===== src/rtl/weight_mem_loader_pkg.sv =====
// Shared constants and state encoding for the weight memory loader.
package weight_mem_loader_pkg;

  localparam int unsigned WORD_W        = 32;
  localparam int unsigned HDR_LAYER_HI  = 31;
  localparam int unsigned HDR_LAYER_LO  = 24;
  localparam int unsigned HDR_NEURON_HI = 23;
  localparam int unsigned HDR_NEURON_LO = 16;
  localparam int unsigned HDR_CNT_HI    = 15;
  localparam int unsigned HDR_CNT_LO    = 0;

  typedef enum logic [1:0] {
    ST_IDLE = 2'd0,
    ST_LO   = 2'd1,
    ST_HI   = 2'd2,
    ST_DONE = 2'd3
  } state_t;

endpackage


===== src/rtl/weight_unpack_2to1.sv =====
// Splits a 32-bit stream word into two 16-bit weights; the upper half is held for the HI phase.
module weight_unpack_2to1
  import weight_mem_loader_pkg::*;
#(
  parameter int unsigned dataWidth = 16
) (
  input  logic                 clk,
  input  logic                 rst_n,
  input  logic                 in_valid,
  input  logic                 in_ready,
  input  logic                 hi_phase,
  input  logic [WORD_W-1:0]    in_data,
  output logic                 out_valid,
  output logic [dataWidth-1:0] out_data
);

  logic [dataWidth-1:0] hi_q;

  always_ff @(posedge clk) begin
    if (!rst_n) begin
      hi_q <= '0;
    end else if (in_valid && in_ready && !hi_phase) begin
      hi_q <= in_data[2*dataWidth-1:dataWidth];
    end
  end

  always_comb begin
    out_valid = hi_phase || (in_valid && in_ready);
    out_data  = hi_phase ? hi_q : in_data[dataWidth-1:0];
  end

endmodule


===== src/rtl/weight_mem_loader.sv =====
// Header-decoding loader that turns a packed word stream into per-neuron weight memory writes.
module weight_mem_loader
  import weight_mem_loader_pkg::*;
#(
  parameter int unsigned addressWidth = 10,
  parameter int unsigned dataWidth    = 16,
  parameter int unsigned maxLayers    = 4,
  parameter int unsigned maxNeurons   = 32
) (
  input  logic                    clk,
  input  logic                    rst_n,
  input  logic                    s_valid,
  output logic                    s_ready,
  input  logic [WORD_W-1:0]       s_data,
  output logic                    wen,
  output logic [addressWidth:0]   waddr,
  output logic [dataWidth-1:0]    win,
  output logic [7:0]              w_layer,
  output logic [7:0]              w_neuron,
  output logic                    busy,
  output logic                    done,
  output logic                    err
);

  localparam int unsigned CW    = addressWidth + 1;
  localparam int unsigned MAX_N = 1 << addressWidth;
  localparam logic [addressWidth:0] ONE = CW'(1);

  state_t                state, state_n;
  logic [addressWidth:0] addr, addr_n;
  logic [addressWidth:0] rem, rem_n;
  logic                  s_ready_n, wen_n, busy_n, done_n, err_n;
  logic [addressWidth:0] waddr_n;
  logic [dataWidth-1:0]  win_n;
  logic [7:0]            layer_n, neuron_n;

  logic                  accept;
  logic [7:0]            hdr_layer, hdr_neuron;
  logic [15:0]           hdr_cnt;
  logic                  hdr_bad;
  logic                  lane_valid;
  logic [dataWidth-1:0]  lane_data;

  assign accept     = s_valid && s_ready;
  assign hdr_layer  = s_data[HDR_LAYER_HI:HDR_LAYER_LO];
  assign hdr_neuron = s_data[HDR_NEURON_HI:HDR_NEURON_LO];
  assign hdr_cnt    = s_data[HDR_CNT_HI:HDR_CNT_LO];
  assign hdr_bad    = (32'(hdr_layer) >= maxLayers) || (32'(hdr_neuron) >= maxNeurons) ||
                      (hdr_cnt == '0) || (32'(hdr_cnt) > MAX_N);

  weight_unpack_2to1 #(.dataWidth(dataWidth)) u_unpack (
    .clk       (clk),
    .rst_n     (rst_n),
    .in_valid  (s_valid),
    .in_ready  (state == ST_LO),
    .hi_phase  (state == ST_HI),
    .in_data   (s_data),
    .out_valid (lane_valid),
    .out_data  (lane_data)
  );

  always_comb begin
    state_n  = state;
    addr_n   = addr;
    rem_n    = rem;
    wen_n    = 1'b0;
    waddr_n  = waddr;
    win_n    = win;
    layer_n  = w_layer;
    neuron_n = w_neuron;
    err_n    = err;
    case (state)
      ST_IDLE: begin
        if (accept) begin
          if (hdr_bad) begin
            err_n = 1'b1;
          end else begin
            layer_n  = hdr_layer;
            neuron_n = hdr_neuron;
            rem_n    = CW'(hdr_cnt);
            addr_n   = '0;
            state_n  = ST_LO;
          end
        end
      end
      ST_LO, ST_HI: begin
        // LO writes only on an accepted word; HI always writes the held upper half.
        if (lane_valid) begin
          wen_n   = 1'b1;
          win_n   = lane_data;
          waddr_n = addr;
          addr_n  = addr + 1'b1;
          rem_n   = rem - 1'b1;
          if (rem == ONE)          state_n = ST_DONE;
          else if (state == ST_LO) state_n = ST_HI;
          else                     state_n = ST_LO;
        end
      end
      ST_DONE: state_n = ST_IDLE;
      default: state_n = ST_IDLE;
    endcase
    s_ready_n = (state_n == ST_IDLE) || (state_n == ST_LO);
    // busy stays up through the done pulse and drops one cycle later.
    busy_n    = (state_n != ST_IDLE) || (state == ST_DONE);
    done_n    = (state == ST_DONE);
  end

  always_ff @(posedge clk) begin
    if (!rst_n) begin
      state    <= ST_IDLE;
      addr     <= '0;
      rem      <= '0;
      s_ready  <= 1'b1;
      wen      <= 1'b0;
      waddr    <= '0;
      win      <= '0;
      w_layer  <= '0;
      w_neuron <= '0;
      busy     <= 1'b0;
      done     <= 1'b0;
      err      <= 1'b0;
    end else begin
      state    <= state_n;
      addr     <= addr_n;
      rem      <= rem_n;
      s_ready  <= s_ready_n;
      wen      <= wen_n;
      waddr    <= waddr_n;
      win      <= win_n;
      w_layer  <= layer_n;
      w_neuron <= neuron_n;
      busy     <= busy_n;
      done     <= done_n;
      err      <= err_n;
    end
  end

endmodule

===== config.mk =====
export PLATFORM = ihp-sg13g2
export DESIGN_NAME = weight_mem_loader
export DESIGN_NICKNAME = d
export VERILOG_FILES = /design/src/rtl/weight_mem_loader_pkg.sv /design/src/rtl/weight_unpack_2to1.sv /design/src/rtl/weight_mem_loader.sv
export SDC_FILE = /design/constraint.sdc
export NUM_CORES = 1
export LEC_CHECK = 0
export BUFFER_PORTS_ARGS = -buffer_cell sg13g2_buf_2
export CORE_MARGIN = 35
export CORE_UTILIZATION = 45
export CTS_CLUSTER_DIAMETER = 30
export DETAILED_ROUTE_END_ITERATION = 10
export GPL_TIMING_DRIVEN = 0
export PLACE_DENSITY_LB_ADDON = 0.25
export SYNTH_ARGS = -nofsm -noshare
export SYNTH_HDL_FRONTEND = slang
export SYNTH_SLANG_ARGS = --single-unit

===== constraint.sdc =====
create_clock -name clk -period 2.65 [get_ports clk]
set_input_delay 0.53 -clock clk [delete_from_list [all_inputs] [get_ports clk]]
set_output_delay 0.53 -clock clk [all_outputs]
set_load 0.01 [all_outputs]

===== ihp-sg13g2_excerpts/config.mk =====
# From ihp-sg13g2/config.mk (excerpt)
# A value set with ?= is a default, which the design's own settings replace.
export DONT_USE_CELLS += \
sg13g2_lgcp_1 \
sg13g2_sighold \
sg13g2_slgcp_1 \
sg13g2_dfrbp_2
export IO_PLACER_V ?= Metal2
export IO_PLACER_H ?= Metal3
export MIN_ROUTING_LAYER    ?= Metal2
export MAX_ROUTING_LAYER    ?= Metal5

===== ihp-sg13g2_excerpts/tech.lef =====
# From ihp-sg13g2/lef/sg13g2_tech.lef (excerpt)
LAYER Metal2
  TYPE ROUTING ;
  DIRECTION VERTICAL ;
  PITCH 0.48 ;
  WIDTH 0.20 ;
END Metal2
LAYER Metal3
  TYPE ROUTING ;
  DIRECTION HORIZONTAL ;
  PITCH 0.42 ;
  WIDTH 0.20 ;
END Metal3
LAYER Metal4
  TYPE ROUTING ;
  DIRECTION VERTICAL ;
  PITCH 0.48 ;
  WIDTH 0.20 ;
END Metal4
LAYER Metal5
  TYPE ROUTING ;
  DIRECTION HORIZONTAL ;
  PITCH 0.42 ;
  WIDTH 0.20 ;
END Metal5
# From ihp-sg13g2/lef/sg13g2_stdcell.lef (excerpt)
SITE CoreSite
  CLASS CORE ;
  SIZE 0.48 BY 3.78 ;
END CoreSite

===== ihp-sg13g2_excerpts/setRC.tcl =====
# From ihp-sg13g2/setRC.tcl (excerpt)
# Resistance in kohm and capacitance in pF, per um of wire. Final timing uses extracted values instead.
set_layer_rc -layer Metal2 -resistance 2.53519E-03 -capacitance 1.69121E-04
set_layer_rc -layer Metal3 -resistance 1.54329E-03 -capacitance 1.82832E-04
set_layer_rc -layer Metal4 -resistance 6.31424E-04 -capacitance 1.66454E-04
set_layer_rc -layer Metal5 -resistance 6.84051E-04 -capacitance 8.57431E-05
set_wire_rc -signal -resistance 2.07259E-03 -capacitance 1.73072E-04
set_wire_rc -clock -resistance 2.48603E-03 -capacitance 1.44812E-04

===== ihp-sg13g2_excerpts/cells.lib =====
/* An excerpt, not the whole library; the values are those that the flow read. It holds, for a
   selection of cell families, the type with the most instances after synthesis of the first run.
   Some cells of the worst setup path after layout of the first run are included. Some of that
   path's arcs have their delay table, in full. Other cells, attributes and tables are omitted. */
/* ihp-sg13g2/lib/sg13g2_stdcell_typ_1p20V_25C.lib */
library (sg13g2_stdcell_typ_1p20V_25C) {
  delay_model : table_lookup;
  capacitive_load_unit (1,pf);
  leakage_power_unit : "1pW";
  time_unit : "1ns";
  voltage_unit : "1V";
  input_threshold_pct_fall : 50;
  input_threshold_pct_rise : 50;
  nom_temperature : 25;
  nom_voltage : 1.2;
  output_threshold_pct_fall : 50;
  output_threshold_pct_rise : 50;
  slew_lower_threshold_pct_fall : 20;
  slew_lower_threshold_pct_rise : 20;
  slew_upper_threshold_pct_fall : 80;
  slew_upper_threshold_pct_rise : 80;
  operating_conditions (sg13g2_stdcell_typ_1p20V_25C) {
    process : 1;
    temperature : 25;
    voltage : 1.2;
  }
  lu_table_template (TIMING_DELAY_7x7ds1) {
    variable_1 : input_net_transition;
    variable_2 : total_output_net_capacitance;
  }
  cell (sg13g2_and2_1) {
    area : 9.072;
    cell_leakage_power : 137.61;
    pin (X) {
      direction : "output";
      function : "(A*B)";
      max_capacitance : 0.3;
    }
    pin (A) {
      direction : "input";
      capacitance : 0.00254256;
      rise_capacitance : 0.00254437;
      fall_capacitance : 0.00254074;
    }
    pin (B) {
      direction : "input";
      capacitance : 0.00253612;
      rise_capacitance : 0.0025895;
      fall_capacitance : 0.00248274;
    }
  }
  cell (sg13g2_buf_2) {
    area : 9.072;
    pin (X) {
      direction : "output";
      function : "A";
      max_capacitance : 0.6;
      timing () {
        related_pin : "A";
        timing_sense : positive_unate;
        timing_type : combinational;
        cell_rise (TIMING_DELAY_7x7ds1) {
          index_1 ("0.0186, 0.0966, 0.174, 0.3294, 0.6408, 1.263, 2.5074");
          index_2 ("0.001, 0.0468, 0.078, 0.1296, 0.216, 0.36, 0.6");
          values ( \
            "0.0560683, 0.126202, 0.169967, 0.241918, 0.362315, 0.562233, 0.895548", \
            "0.0935084, 0.164723, 0.20844, 0.280341, 0.400506, 0.601202, 0.934418", \
            "0.117733, 0.190429, 0.234213, 0.306203, 0.42641, 0.626761, 0.960431", \
            "0.152792, 0.229717, 0.272788, 0.344359, 0.46425, 0.664215, 0.997503", \
            "0.200937, 0.287749, 0.330368, 0.401223, 0.520785, 0.719891, 1.05289", \
            "0.26609, 0.368462, 0.411913, 0.48229, 0.601108, 0.800279, 1.13212", \
            "0.354724, 0.48041, 0.528316, 0.600564, 0.719995, 0.917843, 1.24889" \
          );
        }
      }
    }
    pin (A) {
      direction : "input";
      capacitance : 0.00261926;
      rise_capacitance : 0.002663;
      fall_capacitance : 0.00257552;
    }
  }
  cell (sg13g2_dfrbpq_1) {
    area : 48.9888;
    cell_leakage_power : 510.516;
    pin (Q) {
      direction : "output";
      function : "IQ";
      max_capacitance : 0.3;
    }
    pin (CLK) {
      direction : "input";
      capacitance : 0.00276968;
      rise_capacitance : 0.00296935;
      fall_capacitance : 0.00253673;
    }
    pin (D) {
      direction : "input";
      capacitance : 0.00141962;
      rise_capacitance : 0.00140953;
      fall_capacitance : 0.00142972;
    }
    pin (RESET_B) {
      direction : "input";
      capacitance : 0.00508666;
      rise_capacitance : 0.00509659;
      fall_capacitance : 0.00507838;
    }
    ff (IQ,IQN) {
      clear : "RESET_B'";
      clocked_on : "CLK";
      next_state : "D";
    }
  }
  cell (sg13g2_nand2_1) {
    area : 7.2576;
    cell_leakage_power : 81.2456;
    pin (Y) {
      direction : "output";
      function : "!(A*B)";
      max_capacitance : 0.3;
    }
    pin (A) {
      direction : "input";
      capacitance : 0.00288593;
      rise_capacitance : 0.00292764;
      fall_capacitance : 0.00284422;
    }
    pin (B) {
      direction : "input";
      capacitance : 0.00297812;
      rise_capacitance : 0.00309603;
      fall_capacitance : 0.0028602;
    }
  }
  cell (sg13g2_nor2_1) {
    area : 7.2576;
    cell_leakage_power : 82.9235;
    pin (Y) {
      direction : "output";
      function : "!(A+B)";
      max_capacitance : 0.3;
    }
    pin (A) {
      direction : "input";
      capacitance : 0.00304068;
      rise_capacitance : 0.00301218;
      fall_capacitance : 0.00306918;
    }
    pin (B) {
      direction : "input";
      capacitance : 0.00291906;
      rise_capacitance : 0.00299277;
      fall_capacitance : 0.00284534;
    }
  }
  cell (sg13g2_nor4_1) {
    area : 10.8864;
    pin (Y) {
      direction : "output";
      function : "!(A+B+C+D)";
      max_capacitance : 0.3;
      timing () {
        related_pin : "A";
        timing_sense : negative_unate;
        timing_type : combinational;
        cell_rise (TIMING_DELAY_7x7ds1) {
          index_1 ("0.0186, 0.0966, 0.174, 0.3294, 0.6408, 1.263, 2.5074");
          index_2 ("0.001, 0.0234, 0.039, 0.0648, 0.108, 0.18, 0.3");
          values ( \
            "0.11587, 0.382602, 0.56597, 0.868755, 1.37557, 2.22015, 3.62772", \
            "0.141161, 0.408673, 0.592505, 0.895954, 1.40331, 2.24826, 3.6561", \
            "0.158012, 0.427982, 0.612178, 0.915749, 1.42368, 2.26837, 3.67606", \
            "0.18102, 0.462158, 0.646941, 0.950795, 1.46273, 2.30383, 3.71338", \
            "0.208862, 0.519243, 0.710474, 1.01744, 1.52613, 2.37165, 3.78028", \
            "0.236476, 0.607658, 0.814623, 1.13724, 1.65633, 2.50466, 3.91235", \
            "0.267911, 0.735866, 0.97832, 1.33281, 1.88841, 2.76148, 4.1777" \
          );
        }
      }
    }
    pin (A) {
      direction : "input";
      capacitance : 0.00298675;
      rise_capacitance : 0.0029524;
      fall_capacitance : 0.00302109;
    }
    pin (B) {
      direction : "input";
      capacitance : 0.003003;
      rise_capacitance : 0.00299387;
      fall_capacitance : 0.00301212;
    }
    pin (C) {
      direction : "input";
      capacitance : 0.00297233;
      rise_capacitance : 0.00298617;
      fall_capacitance : 0.00295848;
    }
    pin (D) {
      direction : "input";
      capacitance : 0.00283259;
      rise_capacitance : 0.00292446;
      fall_capacitance : 0.00274073;
    }
  }
}

* Cells and area after synthesis of the first run, for the excerpt's cell types
** Instances and area
- dfrbpq_1 :: count 88, area 4311.0 um^2
- nor2_1 :: count 62, area 450.0 um^2
- nand2_1 :: count 43, area 312.1 um^2
- and2_1 :: count 34, area 308.4 um^2
- nor4_1 :: count 10, area 108.9 um^2
- buf_2 :: count 3, area 27.2 um^2
- types not in the excerpt (22) :: count 189, area 2075.6 um^2
- total :: count 429, area 7593.2 um^2

* Worst setup path after layout of the first run, arc by arc
With extracted wires. A load is pins plus wire; the timer also models wire resistance, so a delay can differ from the table's value at that load.
** Launch
- Path kind :: input-to-reg
- Arrival at the input port :: 0.5300 ns
** Arcs
- buf_2 :: timing arc A -> X, edges fall -> fall, wire delay to the input 0.0001 ns, slew at the input 0.0001 ns, load 0.0082 pF, cell delay 0.0620 ns
- nor4_1 :: timing arc A -> Y, edges fall -> rise, wire delay to the input 0.0001 ns, slew at the input 0.0248 ns, load 0.0118 pF, cell delay 0.2458 ns
- nand4_1 :: timing arc C -> Y, edges rise -> fall, wire delay to the input 0.0002 ns, slew at the input 0.2463 ns, load 0.0218 pF, cell delay 0.3206 ns
- inv_1 :: timing arc A -> Y, edges fall -> rise, wire delay to the input 0.0008 ns, slew at the input 0.2789 ns, load 0.0112 pF, cell delay 0.1206 ns
- and3_1 :: timing arc B -> X, edges rise -> rise, wire delay to the input 0.0000 ns, slew at the input 0.0989 ns, load 0.0080 pF, cell delay 0.1543 ns
- buf_4 :: timing arc A -> X, edges rise -> rise, wire delay to the input 0.0001 ns, slew at the input 0.0511 ns, load 0.0214 pF, cell delay 0.1050 ns
- buf_1 :: timing arc A -> X, edges rise -> rise, wire delay to the input 0.0003 ns, slew at the input 0.0385 ns, load 0.0360 pF, cell delay 0.1588 ns
- buf_2 :: timing arc A -> X, edges rise -> rise, wire delay to the input 0.0000 ns, slew at the input 0.1520 ns, load 0.0150 pF, cell delay 0.1328 ns
- buf_1 :: timing arc A -> X, edges rise -> rise, wire delay to the input 0.0001 ns, slew at the input 0.0454 ns, load 0.0409 pF, cell delay 0.1751 ns
- nand2_1 :: timing arc B -> Y, edges rise -> fall, wire delay to the input 0.0010 ns, slew at the input 0.1718 ns, load 0.0064 pF, cell delay 0.1029 ns
- a21oi_1 :: timing arc A1 -> Y, edges fall -> rise, wire delay to the input 0.0001 ns, slew at the input 0.0635 ns, load 0.0027 pF, cell delay 0.0723 ns
** At the end point
- Data arrival time :: 2.1830 ns
- Data required time :: 2.8538 ns
- Slack :: 0.6708 ns

==> metrics, run 1 <==
status complete, but fails checks; failing checks fanout limit; clock slew at reported path FFs 0.03 ns; Clock Latency Late Sink ~0.33 ns; H-tree depth 4; final setup vio count 0; endpoint kind of the worst setup timing path register; critical path start-end classification primary input to register; net count reported at finish about 680; unrepaired setup endpoints after global routing no; number of setup buffers added after CTS 0; Hold Buf Count CTS 0; Post-Synthesis Mean Instance Area 17.70 um2; violation count after the first detailed-route iteration 181; average vias per placed instance 5.286; area share of the leading cell type in the synthesized netlist 0.5677; worst relative slew slack 0.8635; crit-path max FO 8; launch instance of the worst min-delay path w_neuron[7]; Startpoint Class primary input; ant diodes 0; final routed wirelength across all metal layers about 16,000 um; DRC violations left 0; count of unique library cells instantiated by Yosys 28; wire length of the first global-routing pass 24,710 um; fraction of the yosys area taken by sequential cells 0.5677; yosys synthesis warning count 1; post-cts repair resize count 0; dominant register cell in the synthesized netlist sg13g2_dfrbpq_1; cell with the most instances after synthesis sg13g2_dfrbpq_1; most common library cells after synthesis 88 x sg13g2_dfrbpq_1, 62 x sg13g2_nor2_1, 43 x sg13g2_nand2_1; peak ir drop on the vdd network 3772 uV; clk buf depth 2; leakage power summed over all cells between 400 and 500 nW; minimum hold slack ~0.27 ns; core region area ~16,000 um2; HPWL after detailed placement 13,660 um; highest-delay cell along the critical path sg13g2_nand4_1; gate count after technology mapping around 430; Hold Vio Cnt, Final 0; # Max-Cap Violations 0; via count of the routed design roughly 3,400; post-synthesis instance area around 7600 um2; Num CTS Buffers 17; CTS tree built; maximum number of pins on one net before global-route repair 17; Slew Viols, Final 0; PD cells between 200 and 300 nW/um2; ranking of synthesized cells by area sg13g2_dfrbpq_1 57%, sg13g2_mux2_1 7.6%, sg13g2_nor2_1 5.9%; shortest period the worst path allows 1.979 ns; number of antenna violations at the first check in global routing 0; die span in y approximately 200 um; RD Place Congestion 0.5127; start point of the critical path s_data[31]; relative area change from synthesis to final layout 26.02%; Final Skew 0.003293 ns; All-Layer GR Usage 0.05632; total congestion overflow 0; routed length per instance 25.44 um; remaining antenna violation count 0; worst-margin pin slew about 0.34 ns; I/O pin cnt 83; pins over their fanout limit 1; share of post-route cells with drive strength above 1 0.1641; count of state elements after synthesis 88; die outline width between 150 and 200 um; Pre-antenna DRT Iters 4; filler cell count in the final layout 862; r2r startpoint state[0]; fraction of the cycle the final worst path needs 0.7469; Cell Chain, Critical Path buf_2 -> nor4_1 -> nand4_1 -> inv_1 -> and3_1 -> buf_4 -> buf_1 -> buf_2 -> buf_1 -> nand2_1 -> a21oi_1; Hold Crit Class register to register; required time of the critical path 2.85 ns; data arrival time of the critical path approximately 2.2 ns; Die ar. 39,960 um2; Fmax 505.3 MHz; Setup Total Neg Slack 0 ns; worst stage delay on the critical path between 0.3 and 0.4 ns; sink count of the clock tree 88; Initial Utilization 0.4697; Synth area leader sg13g2_dfrbpq_1; Root Buffer Master sg13g2_buf_4; vias in the first global route 3,534; post-placement setup slack 0.2975 ns; Site Rows 33; Port Buffers 81; Taps Inserted 0; Final Worst Setup Slack 0.6708 ns
[final cells by class]
cell class / count / area, um2 / area share
buffer: 24 / 201.4 / 0.02105
clock buffer: 17 / 391.9 / 0.04096
clock inverter: 8 / 43.55 / 0.004551
inverter: 7 / 38.10 / 0.003982
multi-input combinational: 309 / 3035 / 0.3172
sequential: 88 / 4311 / 0.4505
tie: 88 / 638.7 / 0.06674
timing repair buffer: 105 / 909.0 / 0.09499
[placed cells by master, fill, tap and decap left out]
| cell | count |
|---|---|
| sg13g2_buf_4 | 4 |
| sg13g2_mux2_1 | 32 |
| sg13g2_nor2_1 | 62 |
| sg13g2_o21ai_1 | 22 |
| sg13g2_nand2_1 | 43 |
| sg13g2_nor4_1 | 10 |
| sg13g2_nand3b_1 | 4 |
| sg13g2_buf_2 | 84 |
| sg13g2_nand4_1 | 2 |
| sg13g2_xor2_1 | 7 |
| sg13g2_nor2b_1 | 7 |
| sg13g2_nor4_2 | 1 |
| sg13g2_nand3_1 | 9 |
| sg13g2_xnor2_1 | 4 |
| sg13g2_and2_1 | 34 |
| sg13g2_nor3_1 | 22 |
| sg13g2_buf_8 | 16 |
| sg13g2_a21oi_1 | 29 |
| sg13g2_nor2_2 | 1 |
| sg13g2_or3_1 | 1 |
| sg13g2_and3_1 | 1 |
| sg13g2_inv_1 | 15 |
| sg13g2_nand2b_1 | 14 |
| sg13g2_tiehi | 88 |
| sg13g2_a221oi_1 | 1 |
| sg13g2_or4_1 | 1 |
| sg13g2_buf_1 | 42 |
| sg13g2_dfrbpq_1 | 88 |
| sg13g2_a22oi_1 | 2 |
[metal layers]
| layer | part of all wire | up-vias | GRT usage | routed length [um] |
|---|---|---|---|---|
| Metal2 | 0.56 | 1494 | 0.1460 | 9178 |
| Metal5 | 0.0019 | - | 0 | 31 |
| Metal3 | 0.41 | 66 | 0.08553 | 6750 |
| Metal4 | 0.029 | 3 | 0.0001103 | 475 |
| Metal1 | - | 1852 | - | - |
[where the power goes]
part	internal (mW)	switching, mW
combinational	0.0204	0.0462
sequential	1.79	0.000318
clock	0.464	0.333
[cells by family (layout without fill, tap and decap cells)]
family,after synthesis,in the layout,synth area share
xor gates and xnor gates,11,11,0.02103
AOI/OAI and AO/OA,54,54,0.06570
other,1,88,0.0009558
buffers and inverters,31,161,0.03154
and+or+nand+nor,212,212,0.2366
DFF,88,88,0.5677
muxes,32,32,0.07646
[metrics by stage]
stage	area, um2	std cells	total power [mW]	utilization
after floorplan	8225	516	1.842	-
after CTS	9569	646	2.679	0.5919
after global routing	9569	646	2.740	0.5919
after global placement	8960	597	1.873	0.5542
final	9569	646	2.658	0.5919
after detailed placement	9134	621	1.878	0.5650
[critical path: cells and delay by family]
family                 cells  cell delay (ns)
and+or+nand+nor            4             0.82
buffers and inverters      6             0.75
AOI/OAI and AO/OA          1             0.07
[registers in the layout, summed over array words and instances (netlist names)]
name,flops
wen,1
addr,11
state,2
w_layer,8
u_unpack.hi_q,16
w_neuron,8
done,1
err,1
rem,11
win,16
s_ready,1
busy,1
waddr,11
[final timing paths]
| check | cells after the start | end | slack, ns |
|---|---|---|---|
| setup / recovery | 11 | w_neuron[2] | 0.67 |
| hold / removal | 1 | w_neuron[7] | 0.27 |
| setup reg to reg | 10 | addr[10] | 0.91 |
| hold reg to reg | 1 | w_neuron[7] | 0.27 |
(Power assumes the default switching activity.)
==> inputs of run 2 (changes only) <==
--- a/config.mk
+++ b/config.mk
@@ -5,6 +5,7 @@
 export SDC_FILE = /design/constraint.sdc
 export NUM_CORES = 1
 export LEC_CHECK = 0
+export ABC_AREA = 1
 export BUFFER_PORTS_ARGS = -buffer_cell sg13g2_buf_2
 export CORE_MARGIN = 35
 export CORE_UTILIZATION = 45
==> constraint.sdc (replaced) <==
create_clock -name clk -period 2 [get_ports clk]
set_input_delay 0.4 -clock clk [delete_from_list [all_inputs] [get_ports clk]]
set_output_delay 0.4 -clock clk [all_outputs]
set_load 0.01 [all_outputs]
==> run 2 against run 1 <==
  * The run still ends with fanout limit unresolved
  * Die area up 2.4%
  * Via count up 15%
  * Critical path depth up 5
  * Combinational power up 65%
  * Clock-buffer cell count unchanged
  * Register-to-register slack worse by 0.66 ns
  * Final cell count up 14%
  * Routed wire length up 12%
  * Clock power up 35%
  * Sequential power up 33%
  * Worst setup slack worse by 0.42 ns
  * Largest power group unchanged
==> metrics, run 2 <==
area share of the leading cell type in the synthesized netlist 0.5472; Simple-Gate Fraction of Synth Area 0.1930; Root Buffer Master sg13g2_buf_4; most common library cells after synthesis 89 x sg13g2_a21oi_1, 88 x sg13g2_dfrbpq_1, 58 x sg13g2_o21ai_1; Die ar. roughly 41,000 um2; leakage power summed over all cells between 400 and 500 nW; Startpoint Class register; Post-Synthesis Mean Instance Area 15.36 um2; Hold Crit Class primary input to register; crit-path max FO 8; combinational family with the most area after synthesis simple AND/OR/NAND/NOR gates; Hold Vio Cnt, Final 0; status complete, but fails checks; worst relative slew slack 0.8864; remaining antenna violation count 0; commonest non-fill, non-tap cells in the layout 90 x sg13g2_buf_2, 89 x sg13g2_a21oi_1, 88 x sg13g2_dfrbpq_1, 88 x sg13g2_tiehi; net count reported at finish roughly 770; start point of the critical path state[0]; ranking of synthesized cells by area sg13g2_dfrbpq_1 55%, sg13g2_a21oi_1 10%, sg13g2_o21ai_1 6.7%; die outline width 202.3 um; number of setup buffers added after CTS 0; most common cell after layout, fill and taps aside sg13g2_buf_2; via count of the routed design 3,933; core region area 16,960 um2; cell with the most instances after synthesis sg13g2_a21oi_1; endpoint kind of the worst setup timing path register; count of unique library cells instantiated by Yosys 28; Setup Total Neg Slack 0 ns; hold path endpoint u_unpack.hi_q[6]; length of routed wiring on Metal2 10,080 um; routed length per instance 24.83 um; unrepaired setup endpoints after global routing no; violation count after the first detailed-route iteration 183; CTS tree built; Fmax 572.1 MHz; pins over their fanout limit 1; clock slew at reported path FFs approximately 0.040 ns; Synth area leader sg13g2_dfrbpq_1; maximum number of pins on one net before global-route repair 17; relative area change from synthesis to final layout 25.93%; wire length of the first global-routing pass 27,480 um; Slew Viols, Final 0; DRC violations left 0; area fraction in compound gates after synthesis 0.1723; fraction of synthesized area in multiplexers 0; Num CTS Buffers 17; gate count after technology mapping 513; number of cells on the worst hold path 3; critical path start-end classification register to register; fraction of the yosys area taken by sequential cells 0.5472; Site Rows 34; required time of the critical path 2.21 ns; average vias per placed instance ~5.3; worst-margin pin slew 0.2848 ns; top flop regs u_unpack.hi_q: 16 flops, win: 16 flops; die span in y 202.3 um; detailed-routed wire length on Metal3 a little under 8000 um; setup slack, reg-to-reg 0.25 ns; number of antenna violations at the first check in global routing 0; HPWL after detailed placement around 15,000 um; H-tree depth 4; cell depth of the worst flop-to-flop path 16; r2r startpoint state[0]; Final Skew roughly 0.0048 ns; launch instance of the worst min-delay path s_data[22]; Hold Buf Count CTS 0; end of the worst register-to-register path rem[2]; sink count of the clock tree 88; share of post-route cells with drive strength above 1 0.1651; PD cells 359.6 nW/um2; Taps Inserted 0; data arrival time of the critical path 1.95 ns; Clock Latency Late Sink 0.34 ns; peak ir drop on the vdd network 7391 uV; routed wl Metal4 398 um; All-Layer GR Usage 0.05944; final routed wirelength across all metal layers 18,350 um; failing checks fanout limit; clk buf depth 2; yosys synthesis warning count 1; Final Power 3.567 mW; fraction of the cycle the final worst path needs 0.8740; # Max-Cap Violations 0; post-cts repair resize count 0; dominant register cell in the synthesized netlist sg13g2_dfrbpq_1; I/O pin cnt 83; ant diodes 0; post-synthesis xor/xnor area fraction 0.01290; shortest period the worst path allows about 1.7 ns; RD Place Congestion 0.5344; count of state elements after synthesis 88; post-synthesis instance area 7878 um2; Initial Utilization 0.4644; Pre-antenna DRT Iters 4; total congestion overflow 0; final setup vio count 0; vias in the first global route between 4,000 and 5,000; Port Buffers ~80
-- run 2: cell count changes in the layout (fill, tap and decap cells not counted), sizes merged, moves of 6 or more --
cell / before / now
a21oi: 29 / 89
inv: 15 / 62
o21ai: 22 / 58
and2: 34 / 1
mux2: 32 / 0
nand3: 9 / 30
buf: 146 / 165
nand2b: 14 / 3
nor4: 11 / 1
and3: 1 / 9
nand2: 43 / 51
nor3: 22 / 15
nor2: 63 / 57
xor2: 7 / 1
-- run 2: how the worst max path moves through the flow --
| stage | endpoint | slack, ns | cells after the start |
|---|---|---|---|
| 4_1_cts | rem[2] | 0.24 | 16 |
| 6_report | rem[2] | 0.25 | 16 |
| 3_3_place_gp | w_layer[1] | 0.29 | 9 |
| 5_1_grt | rem[9] | 0.09 | 15 |
| 2_1_floorplan | w_layer[0] | 0.65 | 8 |
| 3_5_place_dp | w_layer[1] | 0.1 | 10 |
-- run 2: cell type report --
cell class	count	area [um2]
clock buffer	17	391.9
multi-input combinational	336	2979
buffer	34	275.8
sequential	88	4311
timing repair buffer	114	976.1
fill	938	7044
clock inverter	8	43.55
inverter	54	304.8
tie	88	638.7
-- run 2: per-layer routing --
layer / global-route usage / part of all wire
Metal5: 0 / 0.0021
Metal4: 0.0002092 / 0.022
Metal3: 0.09092 / 0.43
Metal2: 0.1531 / 0.55
-- run 2: stage by stage --
stage          std cells  area [um2]  utilization  worst slack, ns  hold slack, ns
2_1_floorplan        600        8510            -           0.6544          0.2667
3_3_place_gp         682        9253       0.5455           0.2859          0.2735
3_5_place_dp         714        9486       0.5591          0.09675          0.2748
4_1_cts              739        9921       0.5848           0.2401          0.2248
5_1_grt              739        9921       0.5848          0.09183          0.2158
6_report             739        9921       0.5848           0.2521          0.2442
-- run 2: cell families (layout without fill, tap and decap cells) --
kind of cell           after synthesis  count (layout)
buffers and inverters               88             227
flip-flops                          88              88
XOR/XNOR                             7               7
AO/OA/AOI/OAI                      149             149
AND/OR/NAND/NOR                    180             180
other                                1              88
-- run 2: report_power, final --
group / total (mW) / switching (mW) / internal (mW)
combinational: 0.110 / 0.0719 / 0.0377
clock: 1.08 / 0.466 / 0.615
sequential: 2.38 / 0.000387 / 2.38
total: 3.57 / 0.538 / 3.03
-- run 2: critical path: stages (launching register included) --
cell             delay (ns)
sg13g2_dfrbpq_1        0.19
sg13g2_inv_1           0.07
sg13g2_nor2_2          0.06
sg13g2_inv_1           0.04
sg13g2_nor2_2          0.12
sg13g2_nor2_2          0.10
sg13g2_inv_4           0.04
sg13g2_buf_1           0.21
sg13g2_nand2_1         0.13
sg13g2_nand3_1         0.07
sg13g2_buf_2           0.09
sg13g2_nand2_2         0.05
sg13g2_buf_4           0.08
sg13g2_buf_1           0.16
sg13g2_inv_2           0.08
sg13g2_nor2_1          0.05
sg13g2_nor2_1          0.07
==> inputs of run 3 (changes only) <==
--- a/config.mk
+++ b/config.mk
@@ -8,11 +8,12 @@
 export ABC_AREA = 1
 export BUFFER_PORTS_ARGS = -buffer_cell sg13g2_buf_2
 export CORE_MARGIN = 35
-export CORE_UTILIZATION = 45
+export CORE_UTILIZATION = 28
 export CTS_CLUSTER_DIAMETER = 30
 export DETAILED_ROUTE_END_ITERATION = 10
 export GPL_TIMING_DRIVEN = 0
 export PLACE_DENSITY_LB_ADDON = 0.25
+export SETUP_SLACK_MARGIN = 0.5
 export SYNTH_ARGS = -nofsm -noshare
 export SYNTH_HDL_FRONTEND = slang
 export SYNTH_SLANG_ARGS = --single-unit
==> run 3 against run 2 <==
  * The flow still finishes with violations (fanout limit)
  * Power up 20%
  * Combinational power up 4%
  * Clock power up 65%
  * Register-to-register slack better by 0.34 ns
  * Sequential cell count unchanged
  * Non-clock buffer count up 10
  * Maximum frequency up 24%
  * Sequential share of layout area down 2.4 points
  * Sequential power about the same
  * Worst setup slack better by 0.34 ns
  * Highest routed layer is now Metal4
==> metrics, run 3 (synthesized netlist as in run 2, its figures left out) <==
Taps Inserted 0; # Max-Cap Violations 0; Port Buffers 82; I/O pin cnt 83; top flop regs u_unpack.hi_q: 16 flops, win: 16 flops; minimum hold slack 0.2807 ns; maximum number of pins on one net before global-route repair 17; core region area 27,230 um2; die span in y 237.7 um; switching power summed over all nets 644.1 uW; total cell area at the placement stage 9486 um2; relative area change from synthesis to final layout 33.39%; net count reported at finish approximately 800; All-Layer GR Usage 0.04676; Hold Buf Count CTS 0; Finished Cell Area 10,510 um2; Sequential Area 4315 um2; pins over their fanout limit 1; violation count after the first detailed-route iteration between 150 and 200; total congestion overflow 0; final routed wirelength across all metal layers between 15,000 and 20,000 um; Setup Total Neg Slack 0 ns; most common cell after layout, fill and taps aside sg13g2_buf_2; HPWL after detailed placement 16,010 um; ant diodes 0; portion of total power attributed to sequential cells 0.557; average vias per placed instance 5.306; Slew Viols, Final 0; shortest period the worst path allows around 1.4 ns; number of antenna violations at the first check in global routing 0; most repeated library cell on the critical path sg13g2_buf_1; clock network power share 0.416; combinational share of power 0.027; Fmax 712.1 MHz; commonest non-fill, non-tap cells in the layout 90 x sg13g2_buf_2, 89 x sg13g2_a21oi_1, 88 x sg13g2_tiehi; Num CTS Buffers 17; Hold Vio Cnt, Final 0; critical path start-end classification primary input to register; sink count of the clock tree 88; Cell Chain, Critical Path buf_2 -> inv_1 -> nand3_1 -> buf_1 -> o21ai_1 -> nand2b_1 -> nor3_2 -> buf_1 -> a22oi_1 -> a21oi_1; CP Buf/Inv Count 4; multi-input gate area in the final layout 2994 um2; data arrival time of the critical path 1.57 ns; share of post-route cells with drive strength above 1 0.1842; routed length per instance 26.48 um; Int Power 3.627 mW; Die ar. 56,520 um2; vias in the first global route 4,203; CTS tree built; cell class contributing the biggest share of worst-path delay buffers and inverters; endpoint kind of the worst setup timing path register; failing checks fanout limit; peak ir drop on the vdd network 5628 uV; unrepaired setup endpoints after global routing no; Clock Latency Late Sink 0.30 ns; wire length of the first global-routing pass 29,780 um; clock slew at reported path FFs ~0.030 ns; Pre-antenna DRT Iters 4; filler cell count in the final layout 1,776; number of cells on the worst hold path 3; cell depth of the worst flop-to-flop path 14; leakage power summed over all cells 1090 nW; fraction of the cycle the final worst path needs 0.7021; via count of the routed design 3,974; Site Rows 43; H-tree depth 4; Startpoint Class primary input; final setup vio count 0; die outline width 237.7 um; cell count along the critical path 10; Root Buffer Master sg13g2_buf_8; worst-margin pin slew 0.2462 ns; remaining antenna violation count 0; required time of the critical path 2.17 ns; clk buf depth 2; Hold Crit Class primary input to register; Final Power 4.272 mW; Initial Utilization 0.2893; status complete, but fails checks; Final Skew 0.002883 ns; crit-path max FO 5; worst relative slew slack 0.9018; highest-delay cell along the critical path sg13g2_buf_1; Switching Fraction 0.1508; PD cells 406.5 nW/um2; DRC violations left 0; RD Place Congestion 0.5175; worst stage delay on the critical path 0.22 ns
-- run 3: what timing repair did --
action,in CTS,in global routing
gates cloned,0,0
resized for setup,13,17
setup endpoints to repair,39,36
setup buffers,4,6
pin swaps,4,8
-- run 3: power groups by stage --
stage               Combinational, mW  Sequential, mW  Clock [mW]
CTS                             0.111            2.38        1.83
detailed placement              0.111            2.40           0
floorplan                      0.0586            2.40           0
global placement                0.105            2.40           0
finish                          0.114            2.38        1.78
global route                    0.130            2.38        1.89
-- run 3: routing by layer --
| layer | global-route usage | wire length, um | vias to the layer above |
|---|---|---|---|
| Metal1 | - | - | 2144 |
| Metal2 | 0.1118 | 10320 | 1760 |
| Metal5 | 0 | 0 | - |
| Metal4 | 0 | 523 | 0 |
| Metal3 | 0.07847 | 8983 | 70 |
-- run 3: stage by stage --
stage               utilization  setup slack, ns  instances
floorplan                     -           0.6544        600
global placement         0.3398           0.2284        682
detailed placement       0.3484          0.07084        714
CTS                      0.3801           0.5001        743
global route             0.3860           0.4888        749
finish                   0.3860           0.5958        749
-- run 3: worst paths after layout --
check | end | slack [ns] | startpoint
max | rem[10] | 0.60 | s_data[0]
min | u_unpack.hi_q[5] | 0.28 | s_data[21]
max reg2reg | addr[5] | 0.60 | state[1]
min reg2reg | waddr[2] | 0.28 | waddr[2]
-- run 3: area by class of cell --
| type | instances | area share |
|---|---|---|
| Tie cell | 88 | 0.06077 |
| Timing Repair Buffer | 124 | 0.1121 |
| Buffer | 34 | 0.02711 |
| Clock buffer | 17 | 0.07131 |
| Inverter | 54 | 0.02918 |
| Sequential cell | 88 | 0.4106 |
| Clock inverter | 8 | 0.004144 |
| Multi-Input combinational cell | 336 | 0.2849 |
-- run 3: tightest hold or removal path: stages --
cell	delay [ns]
sg13g2_buf_2	0.06
sg13g2_inv_1	0.03
sg13g2_a21oi_1	0.05
